File: config.mk
export PLATFORM = asap7
export DESIGN_NAME = top
export DESIGN_NICKNAME = d
export VERILOG_FILES = /design/src/rtl/top_pkg.sv /design/src/rtl/top_inv_checker.sv /design/src/rtl/top.sv
export SDC_FILE = /design/constraint.sdc
export NUM_CORES = 1
export LEC_CHECK = 0
export ABC_AREA = 1
export BUFFER_PORTS_ARGS = -buffer_cell BUFx2_ASAP7_75t_R
export CORE_MARGIN = 1.5
export CORE_UTILIZATION = 40
export CORNER = BC
export DETAILED_ROUTE_END_ITERATION = 10
export SETUP_SLACK_MARGIN = 2.0
export SLEW_MARGIN = 25
export SYNTH_ARGS = -nofsm -noshare
export SYNTH_HDL_FRONTEND = slang
export SYNTH_HIERARCHICAL = 1
export SYNTH_MINIMUM_KEEP_SIZE = 0
export SYNTH_SLANG_ARGS = --single-unit
File: constraint.sdc
# times in ps, capacitances in fF
create_clock -name clk -period 230 [get_ports clk]
set_clock_uncertainty 15 [all_clocks]
set_input_delay 46 -clock clk [delete_from_list [all_inputs] [get_ports clk]]
set_output_delay 46 -clock clk [all_outputs]
set_load 5 [all_outputs]
File: src/rtl/top_pkg.sv
// Shared constants and types for the counting loop: data width, FSM states, reset values.
package top_pkg;

    localparam int unsigned DW = 8;

    typedef enum logic {
        RUN  = 1'b0,
        DONE = 1'b1
    } state_e;

    localparam logic [DW-1:0] I_RST  = 8'd1;
    localparam logic [DW-1:0] SN_RST = '0;

endpackage

File: src/rtl/top_inv_checker.sv
// Sticky invariant checker for the counting loop: flags any cycle where sn != i-1 or sn > N.
module top_inv_checker
    import top_pkg::*;
#(
    parameter logic [DW-1:0] N = 8'd100
) (
    input  logic          clk_i,
    input  logic          rst_ni,
    input  logic [DW-1:0] i_i,
    input  logic [DW-1:0] sn_i,
    output logic          inv_err_o
);

    logic err_q, err_d;
    logic violation;

    always_comb begin
        violation = (sn_i != (i_i - 8'd1)) || (sn_i > N);
        err_d     = err_q | violation;
    end

    always_ff @(posedge clk_i or negedge rst_ni) begin
        if (!rst_ni) begin
            err_q <= 1'b0;
        end else begin
            err_q <= err_d;
        end
    end

    assign inv_err_o = err_q;

endmodule

File: src/rtl/top.sv
// Counting loop: i and sn advance together while selector is high until i exceeds N.
// Optional invariant checker is built when TOP_INV_CHECK_EN is defined.
module top
    import top_pkg::*;
#(
    parameter logic [DW-1:0] N = 8'd100
) (
    input  logic          clk,
    input  logic          rst,
    input  logic          selector,
    output logic [DW-1:0] i,
    output logic [DW-1:0] sn,
    output logic          done,
    output logic          inv_err
);

    state_e        state_q, state_d;
    logic [DW-1:0] i_q, i_d;
    logic [DW-1:0] sn_q, sn_d;
    logic          done_q;

    always_comb begin
        state_d = state_q;
        i_d     = i_q;
        sn_d    = sn_q;
        case (state_q)
            RUN: begin
                // Exit test has priority over selector so the loop ends at i == N+1.
                if (i_q > N) begin
                    state_d = DONE;
                end else if (selector) begin
                    i_d  = i_q + 8'd1;
                    sn_d = sn_q + 8'd1;
                end
            end
            DONE: begin
                state_d = DONE;
            end
            default: state_d = RUN;
        endcase
    end

    always_ff @(posedge clk or negedge rst) begin
        if (!rst) begin
            state_q <= RUN;
            i_q     <= I_RST;
            sn_q    <= SN_RST;
            done_q  <= 1'b0;
        end else begin
            state_q <= state_d;
            i_q     <= i_d;
            sn_q    <= sn_d;
            done_q  <= (state_d == DONE);
        end
    end

    assign i    = i_q;
    assign sn   = sn_q;
    assign done = done_q;

`ifdef TOP_INV_CHECK_EN
    top_inv_checker #(
        .N(N)
    ) u_inv_checker (
        .clk_i     (clk),
        .rst_ni    (rst),
        .i_i       (i_q),
        .sn_i      (sn_q),
        .inv_err_o (inv_err)
    );
`else
    assign inv_err = 1'b0;
`endif

endmodule

==> results.ini, run 1 <==
[finish]
area_growth_pct=25.5
diodes=0
fillers=191
nets=144
layout-drive-gt1-share_pct=30.7

[place]
detailed_place_hpwl_um=186
io_buffers=19
gp_congestion=0.481

[die]
chipHeight_um=9.06
die-width_um=9.06
start_util_pct=40.9
rows=22
design.die.area_sq_um=82.1
core_sq_um=35.9
ios=21

[timing]
rsz0062_at_grt=no
fin_setup_tns_ps=0
finalMaxSlewViolations=0
tightest_slew_ps=62.2
period_minus_slack_ps=200
setup_viol=0
slew-limit-headroom_pct=80.5
min_period_over_period_pct=86.8
hold_viol=0
hold_slack_ps=2.24
fmax_ghz=5.01

[clocking]
cts_buffer_depth=2
cts_num_sinks=17
root_buffer=BUFx2
htreeDepth=1
cts_hold_buf=0
tritoncts=done
cts_resized=0
clkSlewWorstSetupHoldPaths_ps=23
insertion_delay_ps=33
cts_buffers=3
postCtsSetupRepairBufs=0

[grt]
grt_max_degree=18
grt_pass1_wl_um=363
grt.overflow.total=0
grt_pass1_vias=852
grt.total_usage_pct=3.54

[detailed_routing]
via_per_inst=4.83
firstDrtPassIters=2
drt_iter0_markers=2
antenna_left=0
wl_per_cell_um=1.21
via_count=888
wl_um=223
drc=0

[critical_path]
crit_required_ps=235
crit_path_end_kind=flop
worstSetupPathType=reg -> reg
crit_arrival_ps=204
crit_path_start_kind=flop
path_max_fanout=14

[synthesis]
syn_avg_cell_area_sq_um=0.146
yosys_most_used_dff=DFFASRHQNx1
syn_area_sq_um=14.7
ys_seq_area_share_pct=43.8
yosysTopAreaCellShare_pct=43.8
synth_common_cells=18 x NAND2x1, 17 x DFFASRHQNx1, 17 x INVx1
synth_cell_types=18
synth_warnings=32
syn-instance-count=101
synth_most_common_cell=NAND2x1
yosys.area.top_type=DFFASRHQNx1
synth-async-reset-ratio_pct=100
synthTopCellsByArea=DFFASRHQNx1 44%, XOR2x2 11%, NAND2x1 11%
ys_ff_latch=17

[pwr]
power.switching_mw=0.294
p_sw_share_pct=45.4
clkPwrFrac_pct=12.9
power_frac_seq_pct=30.2
ir_drop_mv=6.56
leakage_nw=9.18
pwr-share-comb_pct=56.9
power.density_nw_per_um2=35100
internal_power_mw=0.353

[run_status]
status=complete, no violations

[job]
cap_violations=0

[hold_path]
hold_class=in -> async

## cell type report
type / count / area (sq um) / share of cell area (%)
sequential: 17 / 6.44 / 34.9
multi-input combinational: 60 / 6.97 / 37.8
tap: 44 / 1.28 / 6.96
tie: 18 / 0.787 / 4.27
inverter: 19 / 0.860 / 4.66
clock buffer: 4 / 0.452 / 2.45
timing repair buffer: 22 / 1.65 / 8.93
## cell usage in the layout, fill, tap and decap left out, drive strengths merged
cell type / netlist / layout
AND2: 1 / 1
AOI21: 3 / 3
BUF: 3 / 26
DFFASRHQN: 17 / 17
INV: 19 / 19
NAND2: 18 / 18
NAND3: 3 / 3
NOR2: 11 / 11
OAI21: 12 / 12
TIEHI: 1 / 17
TIELO: 1 / 1
XNOR2: 2 / 2
XOR2: 10 / 10
## path summary, 6_finish.rpt
path / cells past startpoint / from / end / slack, ps
max reg2reg: 6 / i[5] / sn[7] / 30
min: 1 / rst / sn[2] / 2
max: 6 / i[5] / sn[7] / 30
max in group asynchronous: 1 / rst / i[0] / 164
min in group clk: 1 / i[7] / i[7] / 23
min reg2reg: 1 / i[7] / i[7] / 23
## power by group through the flow
stage / clock [mW] / combinational [mW] / sequential, mW
CTS: 0.0845 / 0.372 / 0.196
finish: 0.0832 / 0.368 / 0.196
floorplan: 0 / 0.303 / 0.200
global placement: 0 / 0.370 / 0.199
global route: 0.0883 / 0.385 / 0.199
detailed placement: 0 / 0.372 / 0.200
## critical path: stages (launching register included)
cell         delay, ps
DFFASRHQNx1         56
NOR2x1              15
OAI21x1             18
NAND3x2             33
BUFx3               28
NAND2x1             10
OAI21x1              6
## state kept, by name, indices dropped and copies added, names as in the netlist
register	count
sn	8
done	1
i	8
## per-layer routing
metal  wire length [um]  GRT usage [%]
M5                    7           1.28
M2                   92           7.72
M4                   17           1.49
M6                    0              0
M3                  105           6.80
M7                    0              0
## metrics by stage
stage | setup WS [ps] | cell area (sq um) | util [%] | std cells | power [mW]
4_1_cts | 30.1 | 18.4 | 51.3 | 184 | 0.653
3_3_place_gp | 36.0 | 18.0 | 50.1 | 180 | 0.568
6_report | 30.4 | 18.4 | 51.3 | 184 | 0.647
3_5_place_dp | 34.6 | 18.0 | 50.1 | 180 | 0.571
2_1_floorplan | 61.8 | 15.4 | - | 117 | 0.503
5_1_grt | 24.2 | 18.4 | 51.3 | 184 | 0.672
## kinds of logic after synthesis
logic type	count (synthesis)	share of synthesized area (%)
AOI/OAI and AO/OA	15	11.9
xor gates and xnor gates	12	13.1
buffers and inverters	22	8.13
DFF	17	43.8
other	2	0.595
and+or+nand+nor	33	22.4
(Power assumes the default switching activity.)
==> run 2, diff against run 1 <==
--- a/config.mk
+++ b/config.mk
@@ -8,7 +8,7 @@
 export ABC_AREA = 1
 export BUFFER_PORTS_ARGS = -buffer_cell BUFx2_ASAP7_75t_R
 export CORE_MARGIN = 1.5
-export CORE_UTILIZATION = 40
+export CORE_UTILIZATION = 41
 export CORNER = BC
 export DETAILED_ROUTE_END_ITERATION = 10
 export SETUP_SLACK_MARGIN = 2.0
==> run 2 against run 1 <==
Compared with the run above:
- final cell count shrank 1.6%
- non-clock buffer count down 1
- sequential share of layout area rose by 0.28 points
- worst hold slack improved by 0.20 ps
- largest cell class unchanged
==> results.ini, run 2 (synthesis gave the netlist of run 1 again) <==
[run_status]
status=complete, no violations

[finish]
area_growth_pct=24.5
nets=143
diodes=0
layout-drive-gt1-share_pct=30.2
fillers=204
final_common_cell=BUFx2
mostFrequentLayoutCells=22 x BUFx2, 18 x NAND2x1, 17 x INVx1, 17 x DFFASRHQNx1, 17 x TIEHIx1
final_util_pct=54.3
postLayoutCellArea_sq_um=18.3
final_cells=181

[clocking]
insertion_delay_ps=33
cts_buffers=3
cts_resized=0
cts_hold_buf=0
tritoncts=done
htreeDepth=1
root_buffer=BUFx2
postCtsSetupRepairBufs=0
cts_buffer_depth=2
cts_num_sinks=17
clkSlewWorstSetupHoldPaths_ps=23

[critical_path]
crit_arrival_ps=213
slowest_stage=DFFASRHQNx1
crit_buf_inv=1
crit_family=simple AND/OR/NAND/NOR gates
cp_cell_sequence=NOR2x1 -> OAI21x1 -> NAND3x2 -> BUFx3 -> NAND2x1 -> OAI21x1
crit_path_end_kind=flop
worstSetupPathType=reg -> reg
path_common_cell=OAI21x1
crit_path_start_kind=flop
crit_required_ps=237
critPathMaxStageDelay_ps=57
path_max_fanout=15

[die]
die-width_um=8.99
ios=21
chipHeight_um=8.99
design.die.area_sq_um=80.8
start_util_pct=43.6
core_sq_um=33.7
rows=21

[place]
detailed_place_hpwl_um=190
gp_congestion=0.466
placed_area_sq_um=17.8
dp_cells=177
io_buffers=19

[detailed_routing]
via_count=890
via_per_inst=4.92
firstDrtPassIters=2
antenna_left=0
wl_per_cell_um=1.28
wl_um=232
drc=0
drt_iter0_markers=5

[timing]
fin_setup_tns_ps=0
period_minus_slack_ps=206
fmax_ghz=4.87
finalMaxSlewViolations=0
tightest_slew_ps=66.8
min_period_over_period_pct=89.4
slew-limit-headroom_pct=79.1
hold_viol=0
setup_viol=0
rsz0062_at_grt=no

[grt]
grt_pass1_vias=871
grt_max_degree=18
grt_pass1_wl_um=391
grt.overflow.total=0
grt.total_usage_pct=3.87

[hold_path]
hold_class=in -> async

[pwr]
power.density_nw_per_um2=35300
leakage_nw=9.06
ir_drop_mv=6.80

[job]
cap_violations=0

run 2: cell count changes in the layout (fill, tap and decap cells not counted), sizes merged:
cell,before,now
BUF,26,25
run 2: path summary, 6_finish.rpt:
check	startpoint	endpoint	slack (ps)	cells past startpoint
max	i[5]	i[4]	24	6
min	rst	i[1]	2	1
max reg2reg	i[5]	i[4]	24	6
min reg2reg	i[7]	i[7]	23	1
max in group asynchronous	rst	i[0]	169	1
min in group clk	i[7]	i[7]	23	1
run 2: metrics by stage:
step                hold slack [ps]  setup WS (ps)  total power, mW
floorplan                      5.21           61.8            0.503
global placement               22.4           28.4            0.567
detailed placement             23.5           26.4            0.570
CTS                            1.76           24.7            0.653
global route                   1.57           15.4            0.671
finish                         2.44           24.5            0.646
run 2: power by group:
group	leakage, nW	switching, mW	internal, mW
Combinational	6.79	0.214	0.151
Clock	0.359	0.0363	0.0469
Sequential	1.92	0.0442	0.153
run 2: area by class of cell:
cell class	instances	area [sq um]	area share [%]
Tap cell	42	1.22	6.69
Inverter	19	0.860	4.70
Multi-Input combinational cell	60	6.97	38.1
Tie cell	18	0.787	4.30
Sequential cell	17	6.44	35.2
Timing Repair Buffer	21	1.56	8.53
Clock buffer	4	0.452	2.47
run 2: metal layers:
metal / wire [um] / GRT usage (%) / up-vias
M6: 0 / 0 / 0
M4: 14 / 1.46 / 18
M2: 87 / 7.73 / 484
M5: 14 / 1.84 / 0
M3: 116 / 7.85 / 35
M7: 0 / 0 / -
M1: - / - / 353
==> run 3, diff against run 2 <==
--- a/config.mk
+++ b/config.mk
@@ -7,7 +7,7 @@
 export LEC_CHECK = 0
 export ABC_AREA = 1
 export BUFFER_PORTS_ARGS = -buffer_cell BUFx2_ASAP7_75t_R
-export CORE_MARGIN = 1.5
+export CORE_MARGIN = 1
 export CORE_UTILIZATION = 41
 export CORNER = BC
 export DETAILED_ROUTE_END_ITERATION = 10
==> run 3 against run 2 <==
Compared with the run above:
- largest cell class unchanged
- critical endpoint is now sn[3]
- count of clock-buffer cells in the layout is the same
- final area grew 0.48%
- largest power group unchanged
- combinational power is essentially flat
- flip-flop and latch count is the same
- highest routed layer unchanged
==> results.ini, run 3 (synthesis gave the netlist of run 1 again) <==
[timing]
hold_slack_ps=1.50
fin_setup_tns_ps=0
setup_viol=0
period_minus_slack_ps=201
setup_slack_ps=28.8
rsz0062_at_grt=no
finalMaxSlewViolations=0
hold_viol=0
tightest_slew_ps=75.3
min_period_over_period_pct=87.5
slew-limit-headroom_pct=76.5
fmax_ghz=4.97

[die]
core_sq_um=33.7
start_util_pct=43.6
ios=21
die-width_um=7.99
rows=21
chipHeight_um=7.99
design.die.area_sq_um=63.8

[clocking]
cts_buffers=3
cts_resized=0
clkSlewWorstSetupHoldPaths_ps=23
cts_num_sinks=17
htreeDepth=1
cts_hold_buf=0
tritoncts=done
postCtsSetupRepairBufs=0
cts_buffer_depth=2
insertion_delay_ps=33
root_buffer=BUFx2

[critical_path]
startpoint=i[5]
slowest_stage=DFFASRHQNx1
crit_path_start_kind=flop
crit_path_end=sn[3]
crit_arrival_ps=209
worst-r2r-setup-slack_ps=29
crit_cells=6
crit_family=simple AND/OR/NAND/NOR gates
path_common_cell=OAI21x1
r2r-end=sn[3]
crit_buf_inv=1
path_max_fanout=17
crit_required_ps=238
cp_cell_sequence=NOR2x1 -> OAI21x1 -> NAND3x2 -> BUFx3 -> NAND2x1 -> OAI21x1
timing.rr.start=i[5]
critPathMaxStageDelay_ps=57
ff2ff_path_depth=6
crit_path_end_kind=flop
worstSetupPathType=reg -> reg

[place]
io_buffers=19
dp_slack_ps=29.6
detailed_place_hpwl_um=176
placed_area_sq_um=17.9
gp_congestion=0.476
dp_cells=178

[finish]
final_util_pct=54.6
diodes=0
layout-drive-gt1-share_pct=30.7
fillers=192
final_common_cell=BUFx2
postLayoutCellArea_sq_um=18.4
nets=144
multi_input_area_sq_um=6.97
area_growth_pct=25.1
final_cells=182
ff_latch_area_sq_um=6.44
mostFrequentLayoutCells=22 x BUFx2, 18 x NAND2x1, 17 x INVx1, 17 x DFFASRHQNx1, 17 x TIEHIx1

[detailed_routing]
via_count=894
firstDrtPassIters=2
antenna_left=0
drc=0
wl_per_cell_um=1.18
via_per_inst=4.91
drt_iter0_markers=12
wl_um=214

[job]
cap_violations=0

[pwr]
power.density_nw_per_um2=35200
p_sw_share_pct=45.4
p_total_mw=0.647
clkPwrFrac_pct=12.9
ir_drop_mv=7.72
power.switching_mw=0.294
leakage_nw=9.18
pwr-share-comb_pct=56.8
power_frac_seq_pct=30.3
internal_power_mw=0.353

[grt]
grt.total_usage_pct=4.47
grt_max_degree=18
grt_pass1_wl_um=374
grt_pass1_vias=866
grt.overflow.total=0

[run_status]
status=complete, no violations

[hold_path]
hold_class=in -> async

## run 3: power groups by stage
| stage | logic, mW | clock network [mW] | registers (mW) |
|---|---|---|---|
| 2_1_floorplan | 0.303 | 0 | 0.200 |
| 3_3_place_gp | 0.368 | 0 | 0.200 |
| 3_5_place_dp | 0.371 | 0 | 0.200 |
| 4_1_cts | 0.372 | 0.0850 | 0.197 |
| 5_1_grt | 0.383 | 0.0881 | 0.199 |
| 6_report | 0.368 | 0.0833 | 0.196 |
## run 3: how the worst min path moves through the flow
stage          from  endpoint  slack (ps)
6_report        rst      i[1]           2
2_1_floorplan   rst      i[0]           5
5_1_grt         rst      i[1]        0.09
4_1_cts         rst      i[1]           2
3_3_place_gp   i[7]      i[7]          22
3_5_place_dp   i[7]      i[7]          23
## run 3: cell type report
cell class,instances,share of cell area [%]
well taps,42,6.66
repair buffers,22,8.96
multi-input cells,60,37.9
tie cells,18,4.28
clock buffers,4,2.46
inverters,19,4.68
flip-flops and latches,17,35.1
## run 3: metal layers
metal	share of wire [%]	wire length [um]	GRT usage, %
M7	0	0	0
M6	0	0	0
M5	3.7	8	1.73
M4	5.6	12	1.77
M3	50	106	8.87
M2	41	87	9.57
